==> src/rtl/m_wb_initiator_pkg.sv <==
// Shared types for the Wishbone single-transfer initiator: FSM encoding and latency saturation helper.
// No logic of its own; imported by the top and by the counter.
package m_wb_initiator_pkg;

   typedef enum logic {
      S_IDLE = 1'b0,
      S_BUS  = 1'b1
   } state_t;

   localparam int LATW_DEF    = 8;
   localparam int TIMEOUT_DEF = 64;

   // Largest value an unsigned w-bit latency field can hold.
   function automatic int lat_max(input int w);
      return (1 << w) - 1;
   endfunction

   localparam int LAT_SAT_DEF = lat_max(LATW_DEF);

endpackage

==> src/rtl/m_wb_initiator_cnt.sv <==
// Loadable saturating STB-cycle counter with an ==TIMEOUT flag; one-cycle update, no backpressure.
// M_WB_INITIATOR_LATCNT_EN exposes the count as latency; otherwise lat is 0 and the count only feeds the flag.
module m_wb_initiator_cnt
   import m_wb_initiator_pkg::*;
#(
   parameter int LATW    = LATW_DEF,
   parameter int TIMEOUT = TIMEOUT_DEF
) (
   input  logic            clk,
   input  logic            rst,
   input  logic            load,
   input  logic            inc,
   output logic [LATW-1:0] lat,
   output logic            at_timeout
);

   localparam logic [LATW-1:0] TMO = LATW'(TIMEOUT);

`ifdef M_WB_INITIATOR_LATCNT_EN
   localparam logic [LATW-1:0] CAP = LATW'(lat_max(LATW));
`else
   // Nothing past TIMEOUT is ever observed, so the count can stop there.
   localparam logic [LATW-1:0] CAP = TMO;
`endif

   logic [LATW-1:0] cnt;

   always_ff @(posedge clk) begin
      if (rst) begin
         cnt <= '0;
      end else if (load) begin
         cnt <= LATW'(1);
      end else if (inc && (cnt != CAP)) begin
         cnt <= cnt + LATW'(1);
      end
   end

   assign at_timeout = (cnt == TMO);

`ifdef M_WB_INITIATOR_LATCNT_EN
   assign lat = cnt;
`else
   assign lat = '0;
`endif

endmodule

==> src/rtl/m_wb_initiator.sv <==
// Wishbone classic single-transfer initiator; STB held until ACK_I or TIMEOUT, response one edge later as a pulse.
// One command in flight, cmd_ready low during BUS; rsp has no backpressure. Latency field needs M_WB_INITIATOR_LATCNT_EN.
module m_wb_initiator
   import m_wb_initiator_pkg::*;
#(
   parameter int TIMEOUT = TIMEOUT_DEF,
   parameter int LATW    = LATW_DEF
) (
   input  logic            CLK_I,
   input  logic            RST_I,
   input  logic            cmd_valid,
   output logic            cmd_ready,
   input  logic            cmd_we,
   input  logic [31:0]     cmd_adr,
   input  logic [31:0]     cmd_dat,
   input  logic [3:0]      cmd_sel,
   output logic            rsp_valid,
   output logic [31:0]     rsp_dat,
   output logic            rsp_err,
   output logic [LATW-1:0] rsp_lat,
   output logic            CYC_O,
   output logic            STB_O,
   output logic            WE_O,
   output logic [31:0]     ADR_O,
   output logic [31:0]     DAT_O,
   output logic [3:0]      SEL_O,
   input  logic            ACK_I,
   input  logic [31:0]     DAT_I
);

   state_t state, state_nx;

   logic [LATW-1:0] cnt_lat;
   logic            at_timeout;
   logic            cnt_load;
   logic            cnt_inc;

   logic            cyc_nx;
   logic            stb_nx;
   logic            we_nx;
   logic [31:0]     adr_nx;
   logic [31:0]     dat_nx;
   logic [3:0]      sel_nx;
   logic            rsp_valid_nx;
   logic [31:0]     rsp_dat_nx;
   logic            rsp_err_nx;
   logic [LATW-1:0] rsp_lat_nx;

   // cmd_ready is a pure decode of the state flop, so it is registered too.
   assign cmd_ready = (state == S_IDLE);
   assign cnt_load  = (state == S_IDLE) && cmd_valid;
   assign cnt_inc   = (state == S_BUS);

   m_wb_initiator_cnt #(
      .LATW    (LATW),
      .TIMEOUT (TIMEOUT)
   ) u_cnt (
      .clk        (CLK_I),
      .rst        (RST_I),
      .load       (cnt_load),
      .inc        (cnt_inc),
      .lat        (cnt_lat),
      .at_timeout (at_timeout)
   );

   always_ff @(posedge CLK_I) begin
      if (RST_I) begin
         state <= S_IDLE;
      end else begin
         state <= state_nx;
      end
   end

   always_comb begin
      state_nx = state;
      case (state)
         S_IDLE:  if (cmd_valid) state_nx = S_BUS;
         S_BUS:   if (ACK_I || at_timeout) state_nx = S_IDLE;
         default: state_nx = S_IDLE;
      endcase
   end

   always_comb begin
      cyc_nx       = CYC_O;
      stb_nx       = STB_O;
      we_nx        = WE_O;
      adr_nx       = ADR_O;
      dat_nx       = DAT_O;
      sel_nx       = SEL_O;
      rsp_valid_nx = 1'b0;
      rsp_dat_nx   = rsp_dat;
      rsp_err_nx   = rsp_err;
      rsp_lat_nx   = rsp_lat;
      case (state)
         S_IDLE: begin
            if (cmd_valid) begin
               cyc_nx = 1'b1;
               stb_nx = 1'b1;
               we_nx  = cmd_we;
               adr_nx = cmd_adr;
               dat_nx = cmd_dat;
               sel_nx = cmd_sel;
            end
         end
         S_BUS: begin
            // ACK on the timeout edge still counts as a normal completion.
            if (ACK_I) begin
               cyc_nx       = 1'b0;
               stb_nx       = 1'b0;
               rsp_valid_nx = 1'b1;
               rsp_dat_nx   = WE_O ? 32'h0 : DAT_I;
               rsp_err_nx   = 1'b0;
               rsp_lat_nx   = cnt_lat;
            end else if (at_timeout) begin
               cyc_nx       = 1'b0;
               stb_nx       = 1'b0;
               rsp_valid_nx = 1'b1;
               rsp_dat_nx   = 32'h0;
               rsp_err_nx   = 1'b1;
               rsp_lat_nx   = cnt_lat;
            end
         end
         default: begin
            cyc_nx = 1'b0;
            stb_nx = 1'b0;
         end
      endcase
   end

   always_ff @(posedge CLK_I) begin
      if (RST_I) begin
         CYC_O     <= 1'b0;
         STB_O     <= 1'b0;
         WE_O      <= 1'b0;
         ADR_O     <= 32'h0;
         DAT_O     <= 32'h0;
         SEL_O     <= 4'h0;
         rsp_valid <= 1'b0;
         rsp_dat   <= 32'h0;
         rsp_err   <= 1'b0;
         rsp_lat   <= '0;
      end else begin
         CYC_O     <= cyc_nx;
         STB_O     <= stb_nx;
         WE_O      <= we_nx;
         ADR_O     <= adr_nx;
         DAT_O     <= dat_nx;
         SEL_O     <= sel_nx;
         rsp_valid <= rsp_valid_nx;
         rsp_dat   <= rsp_dat_nx;
         rsp_err   <= rsp_err_nx;
         rsp_lat   <= rsp_lat_nx;
      end
   end

endmodule

==> config.mk <==
export PLATFORM = asap7
export DESIGN_NAME = m_wb_initiator
export DESIGN_NICKNAME = d
export VERILOG_FILES = /design/src/rtl/m_wb_initiator_pkg.sv /design/src/rtl/m_wb_initiator_cnt.sv /design/src/rtl/m_wb_initiator.sv
export SDC_FILE = /design/constraint.sdc
export NUM_CORES = 1
export LEC_CHECK = 0
export BUFFER_PORTS_ARGS = -buffer_cell BUFx2_ASAP7_75t_R
export CAP_MARGIN = 10
export CORE_MARGIN = 1
export CORE_UTILIZATION = 37
export CORNER = BC
export DETAILED_ROUTE_END_ITERATION = 8
export PLACE_DENSITY = 0.69
export SYNTH_ARGS = -nofsm -noshare
export SYNTH_HDL_FRONTEND = slang
export SYNTH_HIERARCHICAL = 1
export SYNTH_MINIMUM_KEEP_SIZE = 0
export SYNTH_SLANG_ARGS = --single-unit
==> constraint.sdc <==
# times in ps, capacitances in fF
create_clock -name CLK_I -period 292 [get_ports CLK_I]
set_input_delay 43.8 -clock CLK_I [delete_from_list [all_inputs] [get_ports CLK_I]]
set_output_delay 43.8 -clock CLK_I [all_outputs]
set_load 2 [all_outputs]
==> results of run 1 <==
[power breakdown]
part           total [uW]  leakage (uW)  switching, uW  internal (uW)
clock                 879       0.00624            273            606
combinational         235        0.0325            108            127
sequential            691        0.0196           13.2            678
[worst paths after layout]
kind / depth (start not counted) / end / start
worst min-delay path: 3 / u_cnt/cnt[0] / RST_I
worst max register to register: 5 / rsp_dat[17] / u_cnt/cnt[0]
worst min register to register: 2 / rsp_dat[19] / rsp_dat[19]
worst max-delay path: 5 / rsp_dat[17] / u_cnt/cnt[0]
[sequential cells by signal (all words and copies together), names as in the netlist, 4 cells and up]
signal     count
ADR_O         32
DAT_O         32
rsp_dat       32
rsp_lat        8
u_cnt/cnt      8
SEL_O          4
[layer usage]
metal | global-route usage, % | vias up | routed length, um | part of all wire (%)
M5 | 3.73 | 0 | 95 | 6.2
M2 | 17.1 | 2589 | 582 | 38
M3 | 12.7 | 415 | 606 | 39
M6 | 0 | 0 | 0 | 0
M1 | - | 2058 | - | -
M4 | 5.84 | 109 | 256 | 17
M7 | 0 | - | 0 | 0
[cell usage in the layout, fill, tap and decap left out, drive strengths merged]
master  count
AND3        6
OR2        70
OR4         2
AO32        1
AND2        2
OR3         5
INV       123
BUF       282
AO22       40
OAI21       3
OA211      69
OA21        4
DFFHQN    121
NOR2        3
AND4        1
TIELO       8
XNOR2       1
AND5        1
AOI21       2
NAND2       3
XOR2        1
[cells in the mapped netlist (all sizes together) (2+ instances only)]
library cell  instances  share of area [%]
OR2                  70                9.2
AO22                 40                7.9
OR3                   5               0.72
OA211                69                 12
INV                 119                7.9
NOR2                  3               0.39
AND3                  6               0.81
BUF                  38                4.5
AND2                  2               0.26
OR4                   2               0.35
OA21                  4               0.61
NAND2                 3               0.48
DFFHQN              121                 53
AOI21                 2               0.35
OAI21                 3               0.52
[cell type report]
type / instances / area, um^2 / share of cell area, %
repair buffers: 255 / 18.7 / 20.3
inverters: 119 / 5.26 / 5.72
flip-flops and latches: 121 / 35.3 / 38.3
clock buffers: 27 / 6.17 / 6.70
tie cells: 8 / 0.350 / 0.380
multi-input cells: 214 / 23.1 / 25.1
clock inverters: 4 / 0.350 / 0.380
well taps: 98 / 2.86 / 3.10
[metrics by stage]
step / std cells / setup slack, ps / total power [uW] / area [um^2] / util [%]
global placement: 781 / 76.0 / 930 / 83.1 / 46.9
detailed placement: 781 / 71.5 / 932 / 83.1 / 46.9
CTS: 846 / 76.3 / 1820 / 92.1 / 52.0
finish: 846 / 70.3 / 1810 / 92.1 / 52.0
floorplan: 500 / 101 / 855 / 67.0 / -
global route: 846 / 65.5 / 1850 / 92.1 / 52.0
[cells by family (layout without fill, tap and decap cells)]
logic type | count (synthesis) | after routing | synth area share (%)
buffers and inverters | 157 | 405 | 12.4
AO/OA/AOI/OAI | 119 | 119 | 21.6
other | 1 | 8 | 0.0656
AND/OR/NAND/NOR | 93 | 93 | 12.5
XOR/XNOR | 2 | 2 | 0.503
flip-flops | 121 | 121 | 52.9
[worst min-delay path, cell delays in order]
cell	delay, ps
BUFx2	10
BUFx2	15
AOI21x1	7
==> reports/qor.csv, run 1 <==
metric,value,unit
netlist_area,66.7,um^2
finalHoldViolCount,0,
rsz0062_at_grt,false,
crit_arrival,278,ps
clk_pin_slew,11,ps
dieWidth,15.4,um
synthCells,493,
wire_per_inst,1.82,um
port_buffers,218,
p_leak,0.0583,uW
grt_pass1_wl,2440,um
wl,1540,um
num-nets-final,841,
clk_latency,60,ps
drtAntennaViolNets,0,
grt_max_degree,73,
num_vias,5171,
route.detailed.drc,0,
clock-sinks,121,
cts_buffers,17,
avgSynthCellArea,0.135,um^2
crit_fanout,43,
cpPeakStageDelay,51,ps
holdWs,4.19,ps
grt_pass1_vias,4965,
cts_tree,built,
fill_cells,871,
first_pass_iters,2,
synth_ff_type,DFFHQNx1,
drtIter0Drc,121,
max-cap-violations,0,
grt_overflow,0,
core_area,177,um^2
fmax,4.51,GHz
path_delay_family,compound AO/OA/AOI/OAI gates,
crit_path_end_kind,flop,
ys_async_sr_fraction,0,%
cts_resized,0,
cts.path.max_buffers,2,
antenna_cells,0,
finalClockSkew,3.62,ps
track_usage,7.88,%
setup-tns-final,0,ps
required,348,ps
rows,49,
finalMaxSlewViolations,0,
critPathKind,flop to flop,
worstMarginPinSlew,124,ps
cts-root-buf,BUFx4,
p_per_area,19600,nW/um^2
cts_setup_buffers,0,
htreeDepth,4,
num_io_pins,219,
avgViaCountPerCell,6.11,
place_hpwl,1100,um
start_kind,flop,
ctsHoldBuffers,34,
area_growth_syn_to_layout,38.0,%
synthDistinctLibCells,27,
finalCriticalPeriod,222,ps
slowest_stage,DFFHQNx1,
max_slew_margin,61.3,%
hp-class,input port to flop,
status,completed,
ys_seq_area_share,52.9,%
ir_drop,0.00554,V
critical_path.cell_chain,AND4x2 -> AND5x1 -> NOR2x1 -> OA21x2 -> AO22x1,
initial_utilization,37.6,%
dieArea,238,um^2
drive_gt1_share,58.7,%
reg2reg_slack,70,ps
post-route-period-util,75.9,%
yosys_warnings,33,
finalSetupViolCount,0,
cp.buffers_inverters,0,
ys_ff_latch,121,
dieHeight,15.4,um
gp_congestion,0.565,
Note: power is estimated with default switching activity, not from simulation.
==> run 2: changes to the inputs <==
- ABC_AREA: unset -> 1
- PLACE_DENSITY: 0.69 -> 0.66
- clock period: 292 -> 220 ps (I/O delays scaled with it)
==> run 2 against run 1 <==
Net effect:
- synthesized area is 32% higher
- largest cell class is now multi-input combinational cells
- largest power group unchanged
- clock power is 22% higher
- wire length is 20% higher
- worst setup slack worse by 46 ps
==> reports/qor.csv, run 2 <==
metric,value,unit
status,completed,
fin_util,53.1,%
wl,1850,um
antenna_cells,0,
num_io_pins,219,
grt_pass1_vias,6532,
finalHoldViolCount,0,
track_usage,7.55,%
finalClockSkew,3.61,ps
cts_buffers,17,
ir_drop,0.00894,V
ctsHoldBuffers,169,
synth_commonest_cells,"125 x INVx1, 121 x DFFHQNx1, 88 x AOI21x1",
synthCells,647,
synthDistinctLibCells,26,
worstMarginPinSlew,103,ps
p_leak,0.0725,uW
clock-sinks,121,
ys_async_sr_fraction,0,%
ys_top_cells_by_area,"DFFHQNx1 40%, AOI21x1 12%, NAND2x2 9.7%, OAI21x1 9.6%, INVx1 6.2%",
finalCriticalPeriod,195,ps
ys_seq_area_share,39.9,%
finalMaxSlewViolations,0,
worstReg2RegEnd,rsp_dat[31],
port_buffers,218,
fin_cells,1155,
cts.path.max_buffers,2,
dieArea,305,um^2
yosys_warnings,33,
gp_congestion,0.549,
avgViaCountPerCell,5.65,
synth_most_common_cell,INVx1,
crit_arrival,246,ps
ys_ff_latch,121,
place_hpwl,1350,um
grt_pass1_wl,3010,um
hp-start,DAT_I[19],
dp_cells,952,
final_cell_mix,"389 x BUFx2, 125 x INVx1, 121 x DFFHQNx1, 88 x AOI21x1, 73 x OAI21x1",
setup-tns-final,0,ps
p_per_area,19800,nW/um^2
reg_top3,"ADR_O: 32 flops, DAT_O: 32 flops, rsp_dat: 32 flops",
initial_utilization,38.0,%
rsz0062_at_grt,false,
totalPowerFinal,2450,uW
holdPathEnd,rsp_dat[19],
clk_latency,61,ps
reg2reg_slack,25,ps
cts_resized,0,
fmax,5.12,GHz
cts-root-buf,BUFx4,
num-nets-final,1135,
area_growth_syn_to_layout,39.7,%
first_pass_iters,5,
yosys.area.top_type,DFFHQNx1,
netlist_area,88.4,um^2
critPathKind,flop to flop,
dieHeight,17.5,um
cts_tree,built,
min_path_cells,4,
htreeDepth,4,
max-cap-violations,0,
grt_overflow,0,
wire_per_inst,1.60,um
r2r_cells,8,
crit_path_end_kind,flop,
finalSetupViolCount,0,
cts_setup_buffers,0,
start_kind,flop,
worstSetupStartpoint,u_cnt/cnt[7],
rows,56,
clk_pin_slew,13,ps
synth_top_area_share,39.9,%
route.detailed.drc,0,
required,271,ps
r2r-start,u_cnt/cnt[7],
max_slew_margin,67.7,%
mostFrequentLayoutCell,BUFx2,
drtAntennaViolNets,0,
post-route-period-util,88.8,%
dieWidth,17.5,um
core_area,233,um^2
drive_gt1_share,49.6,%
drtIter0Drc,132,
hp-class,input port to flop,
avgSynthCellArea,0.137,um^2
num_vias,6523,
crit_fanout,42,
grt_max_degree,43,
synth_ff_type,DFFHQNx1,
-- run 2: cell types whose count changed after synthesis, moves of 27 or more --
| cell | change |
|---|---|
| NAND2x2 | +58 |
| AND3x1 | +27 |
| AO22x1 | -40 |
| AOI21x1 | +86 |
| OR2x2 | -70 |
| OAI21x1 | +70 |
| OA211x2 | -69 |
| NAND2x1 | +32 |
| NAND3x1 | +34 |
-- run 2: kinds of logic after synthesis --
logic type / share of synthesized area, %
simple gates: 24.6
other cells: 0.0495
xor+xnor: 0.561
compound gates: 21.8
flops: 39.9
buf+inv: 13.0
-- run 2: routing by layer --
metal	up-vias	global-route usage (%)	wire, um
M3	335	15.1	894
M7	-	0	0
M4	136	3.12	164
M5	0	2.90	113
M2	3290	15.8	679
M6	0	0	0
M1	2762	-	-
-- run 2: worst max path at each step --
stage | end | cells after the start
floorplan | u_cnt/cnt[1] | 8
global placement | rsp_dat[14] | 8
detailed placement | rsp_dat[14] | 8
CTS | STB_O | 8
global route | STB_O | 8
finish | rsp_dat[31] | 8
-- run 2: per-stage QoR --
| stage | setup WS, ps | cell area, um^2 | hold slack [ps] |
|---|---|---|---|
| after floorplan | 6.83 | 88.7 | 27.7 |
| after global placement | 28.8 | 105 | 35.9 |
| after detailed placement | 27.2 | 105 | 36.1 |
| after CTS | 26.7 | 123 | 0.587 |
| after global routing | 13.1 | 123 | 0.143 |
| final | 24.7 | 123 | 2.61 |
-- run 2: where the power goes --
part / switching [uW] / internal, uW / leakage (uW) / total, uW
sequential: 36.4 / 895 / 0.0196 / 931
combinational: 243 / 206 / 0.0474 / 449
clock: 420 / 649 / 0.00549 / 1070
-- run 2: final cells by class --
class                   instances  area [um^2]
clock buffers                  21         4.71
clock inverters                11         1.76
fillers                      1142          109
inverters                     128         5.76
multi-input cells             345         41.6
flip-flops and latches        121         35.3
well taps                     112         3.27
tie cells                       8        0.350
repair buffers                409         30.7
-- run 2: critical path, cell delays in order (launching register included) --
cell and delay, ps:
DFFHQNx1 45, INVx3 12, NOR2x1 8, AND2x2 19, AND2x2 19, OAI21x1 14
BUFx24 26, NAND3x1 16, NAND2x2 9
==> run 3: changes to the inputs <==
- CORE_UTILIZATION: 37 -> 40
- PLACE_DENSITY: 0.66 -> 0.7
==> run 3 against run 2 <==
Net effect:
- die area fell by 6.7%
- worst hold slack better by 0.45 ps
- core utilization up 4.2 points
- clock-buffer cell count is 1 lower
- total power decreased by 1.6%
- combinational power up 1%
- global-route usage increased by 0.79 points
- clock skew grew 0.19 ps
- non-clock buffer count up 4
- register-to-register slack about the same
- sequential power about the same
- maximum frequency shrank 0.21%
- critical path type unchanged
- critical endpoint is now rsp_dat[9]
- largest cell class unchanged
- highest routed layer unchanged
==> reports/qor.csv, run 3 (synthesized netlist as in run 2, its figures left out) <==
metric,value,unit
htreeDepth,4,
cp.buffers_inverters,2,
finalMaxSlewViolations,0,
cts-root-buf,BUFx4,
num_io_pins,219,
clk_latency,61,ps
dieWidth,16.9,um
wl_m4,178,um
dieHeight,16.9,um
critPathKind,flop to flop,
cpPeakStageDelay,46,ps
dieArea,284,um^2
wire_per_inst,1.64,um
crit_path_end_kind,flop,
place_hpwl,1330,um
hp-start,DAT_I[14],
wl_m3,931,um
slowest_stage,DFFHQNx1,
track_usage,8.33,%
finalHoldViolCount,0,
drtAntennaViolNets,0,
p_per_area,19500,nW/um^2
fmax,5.11,GHz
cts.path.max_buffers,2,
fin_util,57.3,%
grt_pass1_vias,6724,
fill_cells,988,
finalClockSkew,3.80,ps
r2r-start,u_cnt/cnt[7],
area_growth_syn_to_layout,39.8,%
finalSetupViolCount,0,
final_cell_mix,"389 x BUFx2, 125 x INVx1, 121 x DFFHQNx1, 88 x AOI21x1, 73 x OAI21x1",
multi_input_area,41.6,um^2
setup-tns-final,0,ps
hp-class,input port to flop,
p_leak,0.0727,uW
first_pass_iters,3,
crit_arrival,247,ps
post-route-period-util,89.0,%
mostFrequentLayoutCell,BUFx2,
drive_gt1_share,49.8,%
max_slew_margin,62.1,%
drtIter0Drc,105,
antenna_cells,0,
ir_drop,0.00644,V
route.detailed.drc,0,
reg_top3,"ADR_O: 32 flops, DAT_O: 32 flops, rsp_dat: 32 flops",
critical_path.cell_chain,INVx3 -> NOR2x1 -> AND2x2 -> AND2x2 -> NOR2x1 -> NOR2x2 -> BUFx3 -> NAND2x1 -> NAND2x1,
grt_overflow,0,
core_area,216,um^2
seqCellArea,35.3,um^2
highest_layer,M5,
grt_max_degree,48,
initial_utilization,41.0,%
port_buffers,218,
num_vias,6660,
clk_pin_slew,11,ps
cts_tree,built,
wl,1890,um
clock-sinks,121,
worstMarginPinSlew,121,ps
cts_resized,0,
path_delay_family,simple AND/OR/NAND/NOR gates,
status,completed,
crit_fanout,7,
required,272,ps
rsz0062_at_grt,false,
finalCriticalPeriod,196,ps
max-cap-violations,0,
grt_pass1_wl,3080,um
cts_buffers,17,
gp_congestion,0.543,
start_kind,flop,
rows,54,
worstSetupStartpoint,u_cnt/cnt[7],
wl_m2,654,um
avgViaCountPerCell,5.77,
num-nets-final,1139,
[run 3: cell count changes in the layout (fill, tap and decap cells not counted)]
cell | previous run | this run
INVx3 | 4 | 5
BUFx4f | 0 | 1
CKINVDCx6p67 | 0 | 1
INVx6 | 3 | 4
BUFx6f | 5 | 9
BUFx12 | 2 | 0
CKINVDCx5p33 | 3 | 1
[run 3: cell type report]
type / count / share of cell area, %
Clock inverter: 12 / 1.35
Timing Repair Buffer: 413 / 25.4
Sequential cell: 121 / 28.6
Inverter: 128 / 4.66
Clock buffer: 20 / 3.53
Tap cell: 108 / 2.55
Multi-Input combinational cell: 345 / 33.7
Tie cell: 8 / 0.283
[run 3: per-stage QoR]
stage	setup WS, ps	total power (uW)	hold slack (ps)	instances	area [um^2]
final	24.3	2410	3.06	1155	124
after global routing	16.8	2470	0.0357	1155	124
after CTS	23.3	2420	0.0306	1154	123
after detailed placement	21.1	1340	36.2	952	105
after global placement	22.7	1340	35.9	952	105
after floorplan	6.83	1230	27.7	654	88.7
[run 3: timing repair]
item | CTS | global route
setup endpoints to repair | 0 | 0
hold buffers | 170 | 1
setup buffers | 0 | 0
endpoints found under the hold margin | 100 | 1
[run 3: worst register-to-register path: cells and delay by family, from the launching register on]
kind,cells,stage delay (ps)
DFF,1,46
buffers and inverters,2,42
and+or+nand+nor,7,99
[run 3: power by group]
group | switching (uW) | internal (uW) | total, uW
sequential | 36.1 | 895 | 931
clock | 422 | 603 | 1020
combinational | 247 | 208 | 455
total | 704 | 1710 | 2410
[run 3: metal layers]
layer / track usage (%) / up-vias
M1: - / 2770
M3: 16.8 / 340
M4: 3.63 / 156
M2: 16.9 / 3394
M6: 0 / 0
M5: 3.47 / 0
M7: 0 / -
[run 3: path summary, 6_finish.rpt]
check,slack [ps],end,depth (start not counted)
setup / recovery,24,rsp_dat[9],9
setup reg to reg,24,rsp_dat[9],9
hold reg to reg,36,DAT_O[22],1
hold / removal,3,rsp_dat[14],4
